`src/rtl/neopixel_tx.sv`:
```
// NeoPixel (WS2812-style) serial transmitter: 5-pixel GRB color store, 120-bit frame, latch gap.
// Optional NEOPIXEL_CLEAR_AFTER_SEND_EN clears the color store when the last data bit completes.
module neopixel_tx #(
  parameter int unsigned T0H    = 18,
  parameter int unsigned T1H    = 35,
  parameter int unsigned TBIT   = 63,
  parameter int unsigned TRESET = 2500
) (
  input  logic       clock,
  input  logic       reset,
  input  logic [2:0] pixel_index,
  input  logic [1:0] color_index,
  input  logic [7:0] color_level,
  input  logic       load_color,
  input  logic       send_it,
  output logic       neo_data,
  output logic       ready_to_load,
  output logic       ready_to_send,
  output logic       begin_send,
  output logic       done_send,
  output logic       done_wait
);

  localparam int unsigned NBITS = 120;
  localparam int unsigned BW    = 7;
  localparam int unsigned CMAX  = (TBIT > TRESET) ? TBIT : TRESET;
  localparam int unsigned CW    = $clog2(CMAX + 1);

`ifdef NEOPIXEL_CLEAR_AFTER_SEND_EN
  localparam bit CLEAR_AFTER_SEND = 1'b1;
`else
  localparam bit CLEAR_AFTER_SEND = 1'b0;
`endif

  typedef enum logic [1:0] {IDLE, SEND, LATCH} state_t;

  state_t          state, state_n;
  logic [CW-1:0]   cyc, cyc_n;
  logic [BW-1:0]   bit_idx, bit_n;
  // Store held in transmit order: frame bit k lives at frame[NBITS-1-k].
  logic [NBITS-1:0] frame;

  logic          wr_en;
  logic [1:0]    slot;
  logic [BW-1:0] wr_pos;
  logic          clr_en;
  logic          bit_val;
  logic          neo_n, begin_n, done_send_n, done_wait_n, ready_n;

  // Write decode: byte slot within a pixel is green, red, blue.
  always_comb begin
    wr_en  = (state == IDLE) && load_color && (pixel_index <= 3'd4) && (color_index != 2'b11);
    slot   = 2'd2;
    if (color_index == 2'b01)      slot = 2'd0;
    else if (color_index == 2'b00) slot = 2'd1;
    wr_pos = BW'(NBITS - 1) - (BW'(pixel_index) * BW'(24) + BW'(slot) * BW'(8));
  end

  // Next-state, counters and next values of the registered outputs.
  always_comb begin
    state_n     = state;
    cyc_n       = cyc;
    bit_n       = bit_idx;
    begin_n     = 1'b0;
    done_send_n = 1'b0;
    clr_en      = 1'b0;
    case (state)
      IDLE: begin
        if (send_it) begin
          state_n = SEND;
          cyc_n   = '0;
          bit_n   = '0;
          begin_n = 1'b1;
        end
      end
      SEND: begin
        if (cyc == CW'(TBIT - 1)) begin
          cyc_n = '0;
          if (bit_idx == BW'(NBITS - 1)) begin
            state_n     = LATCH;
            done_send_n = 1'b1;
            clr_en      = 1'b1;
          end else begin
            bit_n = bit_idx + BW'(1);
          end
        end else begin
          cyc_n = cyc + CW'(1);
        end
      end
      LATCH: begin
        if (cyc == CW'(TRESET - 1)) begin
          state_n = IDLE;
          cyc_n   = '0;
          bit_n   = '0;
        end else begin
          cyc_n = cyc + CW'(1);
        end
      end
      default: state_n = IDLE;
    endcase
    done_wait_n = (state_n == LATCH) && (cyc_n == CW'(TRESET - 1));
    // The bit value is first needed at cycle T0H, so a same-edge write is already visible.
    bit_val     = frame[BW'(NBITS - 1) - bit_n];
    neo_n       = (state_n == SEND) && (cyc_n < (bit_val ? CW'(T1H) : CW'(T0H)));
    ready_n     = (state_n == IDLE);
  end

  always_ff @(posedge clock) begin
    if (!reset) begin
      state         <= IDLE;
      cyc           <= '0;
      bit_idx       <= '0;
      frame         <= '0;
      neo_data      <= 1'b0;
      begin_send    <= 1'b0;
      done_send     <= 1'b0;
      done_wait     <= 1'b0;
      ready_to_load <= 1'b1;
      ready_to_send <= 1'b1;
    end else begin
      state         <= state_n;
      cyc           <= cyc_n;
      bit_idx       <= bit_n;
      neo_data      <= neo_n;
      begin_send    <= begin_n;
      done_send     <= done_send_n;
      done_wait     <= done_wait_n;
      ready_to_load <= ready_n;
      ready_to_send <= ready_n;
      if (wr_en) begin
        frame[wr_pos -: 8] <= color_level;
      end else if (CLEAR_AFTER_SEND && clr_en) begin
        frame <= '0;
      end
    end
  end

endmodule

```
`config.mk`:
```
export PLATFORM = asap7
export DESIGN_NAME = neopixel_tx
export DESIGN_NICKNAME = d
export VERILOG_FILES = /design/src/rtl/neopixel_tx.sv
export SDC_FILE = /design/constraint.sdc
export NUM_CORES = 1
export LEC_CHECK = 0
export ABC_AREA = 1
export BUFFER_PORTS_ARGS = -buffer_cell BUFx2_ASAP7_75t_R
export CELL_PAD_IN_SITES_DETAIL_PLACEMENT = 1
export CELL_PAD_IN_SITES_GLOBAL_PLACEMENT = 1
export CORE_AREA = 1 1 20.2 20.4
export CORNER = BC
export CTS_BUF_LIST = BUFx4_ASAP7_75t_R BUFx8_ASAP7_75t_R
export DETAILED_ROUTE_END_ITERATION = 8
export DIE_AREA = 0 0 21.2 21.4
export PLACE_DENSITY = 0.58
export SYNTH_ARGS = -nofsm -noshare
export SYNTH_HDL_FRONTEND = slang
export SYNTH_SLANG_ARGS = --single-unit
```
`constraint.sdc`:
```
# times in ps, capacitances in fF
create_clock -name clock -period 370 [get_ports clock]
set_input_delay 37 -clock clock [delete_from_list [all_inputs] [get_ports clock]]
set_output_delay 37 -clock clock [all_outputs]
set_load 5 [all_outputs]
```
**Word-level counts from Yosys, hierarchy flattened**

Cells that the tools add are included.

- Output and inout port bits: 6
- Word-level logic and storage cells: 63
- Input bits: 17
- Bits in registers: 146

- $lt $le $gt $ge: 3
- Shift-type cells: 2
- Equality and inequality tests: 10
- Multiplexer cells: 22
- $mul: 1
- Reductions and logical operators: 10
- Add/sub/neg operators: 6

Operators with widths:

| kind | number |
|---|---|
| variable shift 8 x 9 -> 127 bit (first input constant) | 1 |
| indexed part select 8 x 9 -> 127 bit | 1 |
| bitwise mux 120 bit | 1 |
| 2-to-1 mux 12 bit | 3 |
| one-hot mux 12 bit (3 select lines) | 1 |
| 2-to-1 mux 7 bit | 4 |
| equality test 12 bit (second input constant) | 2 |
| one-hot mux 7 bit (3 select lines) | 1 |
| subtractor 7 bit (first input constant) | 2 |
| adder 12 x 1 -> 12 bit (second input constant) | 1 |
| equality test 12 x 6 -> 1 bit (second input constant) | 1 |
| less-than comparator 12 x 6 -> 1 bit | 1 |
| 2-to-1 mux 2 bit | 6 |
| negation 7 -> 9 bit | 1 |
| less-than comparator 7 x 8 -> 1 bit (second input constant) | 1 |
| adder 7 x 1 -> 7 bit (second input constant) | 1 |
| adder 7 x 5 -> 7 bit | 1 |
| binary-select mux 1 bit (select 7 bit) | 1 |
| equality test 7 bit (second input constant) | 1 |
| equality test 2 x 1 -> 1 bit (second input constant) | 3 |
| zero test 2 bit | 3 |
| 2-to-1 mux 6 bit | 1 |
| one-hot mux 2 bit (3 select lines) | 1 |
| logical AND 1 bit | 5 |
| other kinds (7) | 10 |

**Longest topological paths before layout**

- Depth in word-level cells: 10
- Depth in mapped cells: 18
- Gate-level depth less buffers: 16

**Least setup slack after synthesis**

No wires, ideal clock.

- Kind: input -> register
- From: input pixel_index[1]
- To: register frame[54]
- Stages on the path: 12
- Slack: 70.6 ps
- Data arrival time: 284.3 ps
- Required time: 354.8 ps
- Cell sequence: XOR2x2 > XOR2x2 > NAND2x1 > FAx1 > BUFx2 > INVx1 > AND3x1 > AND2x2 > INVx1 > BUFx2 > NAND2x1 > OA211x2

- Word-level cells in the longest chain between the ends: 6

Ends and longest elaborated chain:

| element | RTL line | text |
|---|---|---|
| start, declared | 11 | `input logic [2:0] pixel_index,` |
| multiplier 3 x 2 -> 4 bit | 56 | `wr_pos = BW'(NBITS - 1) - (BW'(pixel_index) * BW'(24) + BW'(slot) * BW'(8));` |
| adder 7 x 5 -> 7 bit | 56 |  |
| subtractor 7 bit | 56 |  |
| negation 7 -> 9 bit | 131 | `frame[wr_pos -: 8] <= color_level;` |
| indexed part select 8 x 9 -> 127 bit or variable shift 8 x 9 -> 127 bit (tied branches) | 131 |  |
| bitwise mux 120 bit | 131 |  |
| end signal, assigned by index | 131 |  |
| end, declared | 41 | `logic [NBITS-1:0] frame;` |

Several ways; a longest one is shown, not always the timed one.
A chain may end at the register's enable or synchronous reset.

**Worst setup path after layout**

- From: register cyc[0]
- To: register neo_data

- Word-level cells in the longest chain between the ends: 9

Ends and longest elaborated chain:

| element | RTL line | text |
|---|---|---|
| start, declared | 38 | `logic [CW-1:0] cyc, cyc_n;` |
| start signal, assigned | 122 | `cyc <= cyc_n;` |
| equality test 12 bit or equality test 12 x 6 -> 1 bit (tied branches) | 91, 77 |  |
| 2-to-1 mux 7 bit (on tied branches) | 91, 77 |  |
| one-hot mux 7 bit (3 select lines) | 67 | `case (state)` |
| subtractor 7 bit | 103 | `bit_val = frame[BW'(NBITS - 1) - bit_n];` |
| binary-select mux 1 bit (select 7 bit) | 103 |  |
| 2-to-1 mux 1 bit (not written as such) | 103 |  |
| 2-to-1 mux 6 bit | 104 | `neo_n = (state_n == SEND) && (cyc_n < (bit_val ? CW'(T1H) : CW'(T0H)));` |
| less-than comparator 12 x 6 -> 1 bit | 104 |  |
| logical AND 1 bit (*) | 104 |  |
| end signal, assigned | 124 | `neo_data <= neo_n;` |
| end, declared | 16 | `output logic neo_data,` |

Mark *: on every way between the ends. The rest lies on a longest branch, timed or not. The select of a mux whose other input is x is not followed.

==> impl_metrics.yaml <==
run:
  maxCapViolCount: 0
timing:
  finalSetupViolCount: 0
  drv_slew: 0
  fin_skew_ps: 3.98
  finalCritPeriodShare_pct: 88.7
  relSlewSlack_pct: 55.5
  fin_crit_ps: 328
  fmaxAchievable_ghz: 3.05
  holdWs_ps: 4.70
  rsz0062_at_grt: "false"
  hold_violations: 0
  tns_ps: 0
  worst_pin_slew_ps: 142
clock_tree:
  path_clk_slew_ps: 14
  clk_latency_ps: 61
  h-tree-depth: 4
  clockRootBuffer: "BUFx4"
  cts.path.max_buffers: 2
  cts_tree: "built"
  numClockSinks: 146
  cts_made_buffers: 17
synthesis:
  avgSynthCellArea_sq_um: 0.121
  synth_cells: 1051
  synth_area_sq_um: 127
  synth-main-ff-cell: "DFFHQNx1"
  ys_warn_count: 1
  yosys_register_bits: 146
  synthArstFlopShare_pct: 0
  synth-compound-area-share_pct: 31.9
  synthXorXnorAreaFrac_pct: 1.67
  synth_fa_ha_area_share_pct: 0.161
  synth_comb_area_leader: "compound AO/OA/AOI/OAI gates"
  synthSimpleGateAreaFrac_pct: 23.6
  yosysSeqAreaShare_pct: 33.5
  postSynthNetCount: 1069
  synth_cell_types: 43
floorplanning:
  coreArea_sq_um: 367
  placementRows: 71
  die_y_microns: 21.4
  start_util_pct: 34.5
  pin_count: 23
  die_x_microns: 21.2
  dieArea_sq_um: 454
power:
  p_comb_share_pct: 12.3
  leakagePower_nw: 89.5
  p_clk_share_pct: 40.2
  ir_drop_mv: 2.71
  p_seq_share_pct: 47.5
  powerDensity_nw_per_um2: 9780
  power_mw: 1.31
  p_int_mw: 0.960
  switching_share_pct: 26.7
  p_switching_mw: 0.349
placement:
  dpl.hpwl_microns: 2020
  gp_congestion: 0.553
  io_buffers: 22
route:
  ant_nets: 0
  drtIter0Drc: 157
  vias: 8689
  routed_wl_microns: 2970
  drtPass1Iterations: 3
  via_per_inst: 7.20
  wl_per_cell_microns: 2.46
  drc: 0
setup_path:
  r2r-start: "cyc[0]"
  rr_worst_depth: 14
  required_ps: 420
  arrival_ps: 378
  startpoint_type: "flop"
  critPathLaunch: "cyc[0]"
  critPathCaptureType: "flop"
  worst-setup-path-type: "flop to flop"
  crit_fanout: 26
layout:
  area_delta_synth_final_pct: 5.45
  layout-drive-gt1-share_pct: 29.7
  diodes: 0
  nets: 1070
grt:
  grt_first_pass_wirelength_microns: 4520
  overflow: 0
  track_usage_pct: 8.04
  grt_pass1_vias: 7976
  grt_max_degree: 65
hold_path:
  holdPathStages: 3
  min_path_type: "input port to flop"
  worstHoldStart: "send_it"
outcome:
  outcome: "finished clean"
[placed cells by master, fill, tap and decap left out, drive strengths merged, types with 3 or more instances in the layout]
master / n
AOI21: 65
AO32: 6
NAND3: 7
AOI211: 7
XOR2: 9
XNOR2: 4
NAND2: 109
INV: 146
NOR3: 6
BUF: 66
AO22: 5
AND2: 72
NOR2: 88
OA211: 58
AND3: 25
OA21: 74
AO21: 96
OAI21: 63
OR4: 3
DFFHQN: 146
[layer usage]
| layer | vias to the layer above | share of wire, % | track usage (%) | wire, microns |
|---|---|---|---|---|
| M1 | 3477 | - | - | - |
| M2 | 4948 | 47 | 20.4 | 1410 |
| M3 | 233 | 47 | 15.5 | 1410 |
| M4 | 31 | 4.0 | 1.48 | 120 |
| M5 | 0 | 1.2 | 1.63 | 35 |
| M6 | 0 | 0 | 0 | 0 |
| M7 | - | 0 | 0 | 0 |
[layout make-up]
type	instances	area (sq um)
flip-flops and latches	146	42.6
clock buffers	24	3.98
multi-input cells	707	72.9
well taps	142	4.14
fillers	2168	234
clock inverters	8	0.612
inverters	138	6.24
repair buffers	42	3.47
[registers in the layout, summed over array words and instances (netlist names)]
signal and flops:
begin_send 1, bit_idx 7, cyc 12, done_send 1, done_wait 1, frame 120, neo_data 1, ready_to_send 1
state 2
[repair_timing]
item / CTS / global route
setup buffers: 0 / 0
endpoints found under the hold margin: 6 / 0
gates resized for setup: 0 / 0
hold buffers: 4 / 0
[synthesized netlist by cell type, types with 2 or more instances]
master,n,area [sq um]
OA21x2,74,7.55
NOR2x1,79,6.91
XNOR2x2,3,0.481
XOR2x2,8,1.28
AOI21x1,65,7.58
AOI211x1,7,1.22
NAND3x1,6,0.962
BUFx6f,7,1.02
NOR2x2,9,1.31
BUFx2,42,3.06
AND2x4,2,0.292
OR4x1,3,0.306
AND5x1,2,0.233
AND2x2,70,6.12
AO21x1,95,8.31
NAND2x1,104,9.10
INVx2,7,0.408
BUFx4f,2,0.233
OAI21x1,63,7.35
DFFHQNx1,146,42.6
INVx1,129,5.64
OA211x2,58,6.77
AO22x1,5,0.656
AO32x1,6,0.700
AND3x1,25,2.19
BUFx3,8,0.700
OR3x1,2,0.175
NAND2x2,5,0.729
NOR3x1,5,0.802
[power by group through the flow]
stage	combinational, mW	sequential [mW]	clock, mW
finish	0.161	0.622	0.526
detailed placement	0.161	0.642	0
global placement	0.161	0.642	0
floorplan	0.131	0.641	0
CTS	0.163	0.622	0.536
global route	0.170	0.622	0.555
[worst max-delay path: stages (launching register included)]
cell      delay [ps]
DFFHQNx1          58
NAND2x2           24
NOR2x1            20
NAND3x2           22
NOR3x1            17
OAI21x1           18
BUFx3             36
OA21x2            28
AO21x1            14
OAI21x1            8
NOR2x1            15
OAI21x1           10
NAND2x1           11
NAND2x1            9
AOI21x1            8
[worst paths after layout]
| kind | endpoint | slack (ps) |
|---|---|---|
| min | begin_send | 5 |
| min reg2reg | frame[114] | 37 |
| max | neo_data | 42 |
| max reg2reg | neo_data | 42 |
[stage by stage]
stage	instance area [sq um]	util, %	std cells	setup WS [ps]
finish	134	36.4	1207	42.0
floorplan	127	-	1051	70.6
detailed placement	129	35.1	1171	19.2
CTS	134	36.4	1207	47.1
global placement	129	35.1	1171	23.2
global route	134	36.4	1207	30.7
[kinds of logic (layout without fill, tap and decap cells)]
| family | count (synthesis) | count (layout) |
|---|---|---|
| AOI/OAI and AO/OA | 376 | 376 |
| xor gates and xnor gates | 13 | 13 |
| adders and majority gates | 1 | 1 |
| buffers and inverters | 198 | 212 |
| DFF | 146 | 146 |
| and+or+nand+nor | 317 | 317 |
Note: power is estimated with default switching activity, not from simulation.
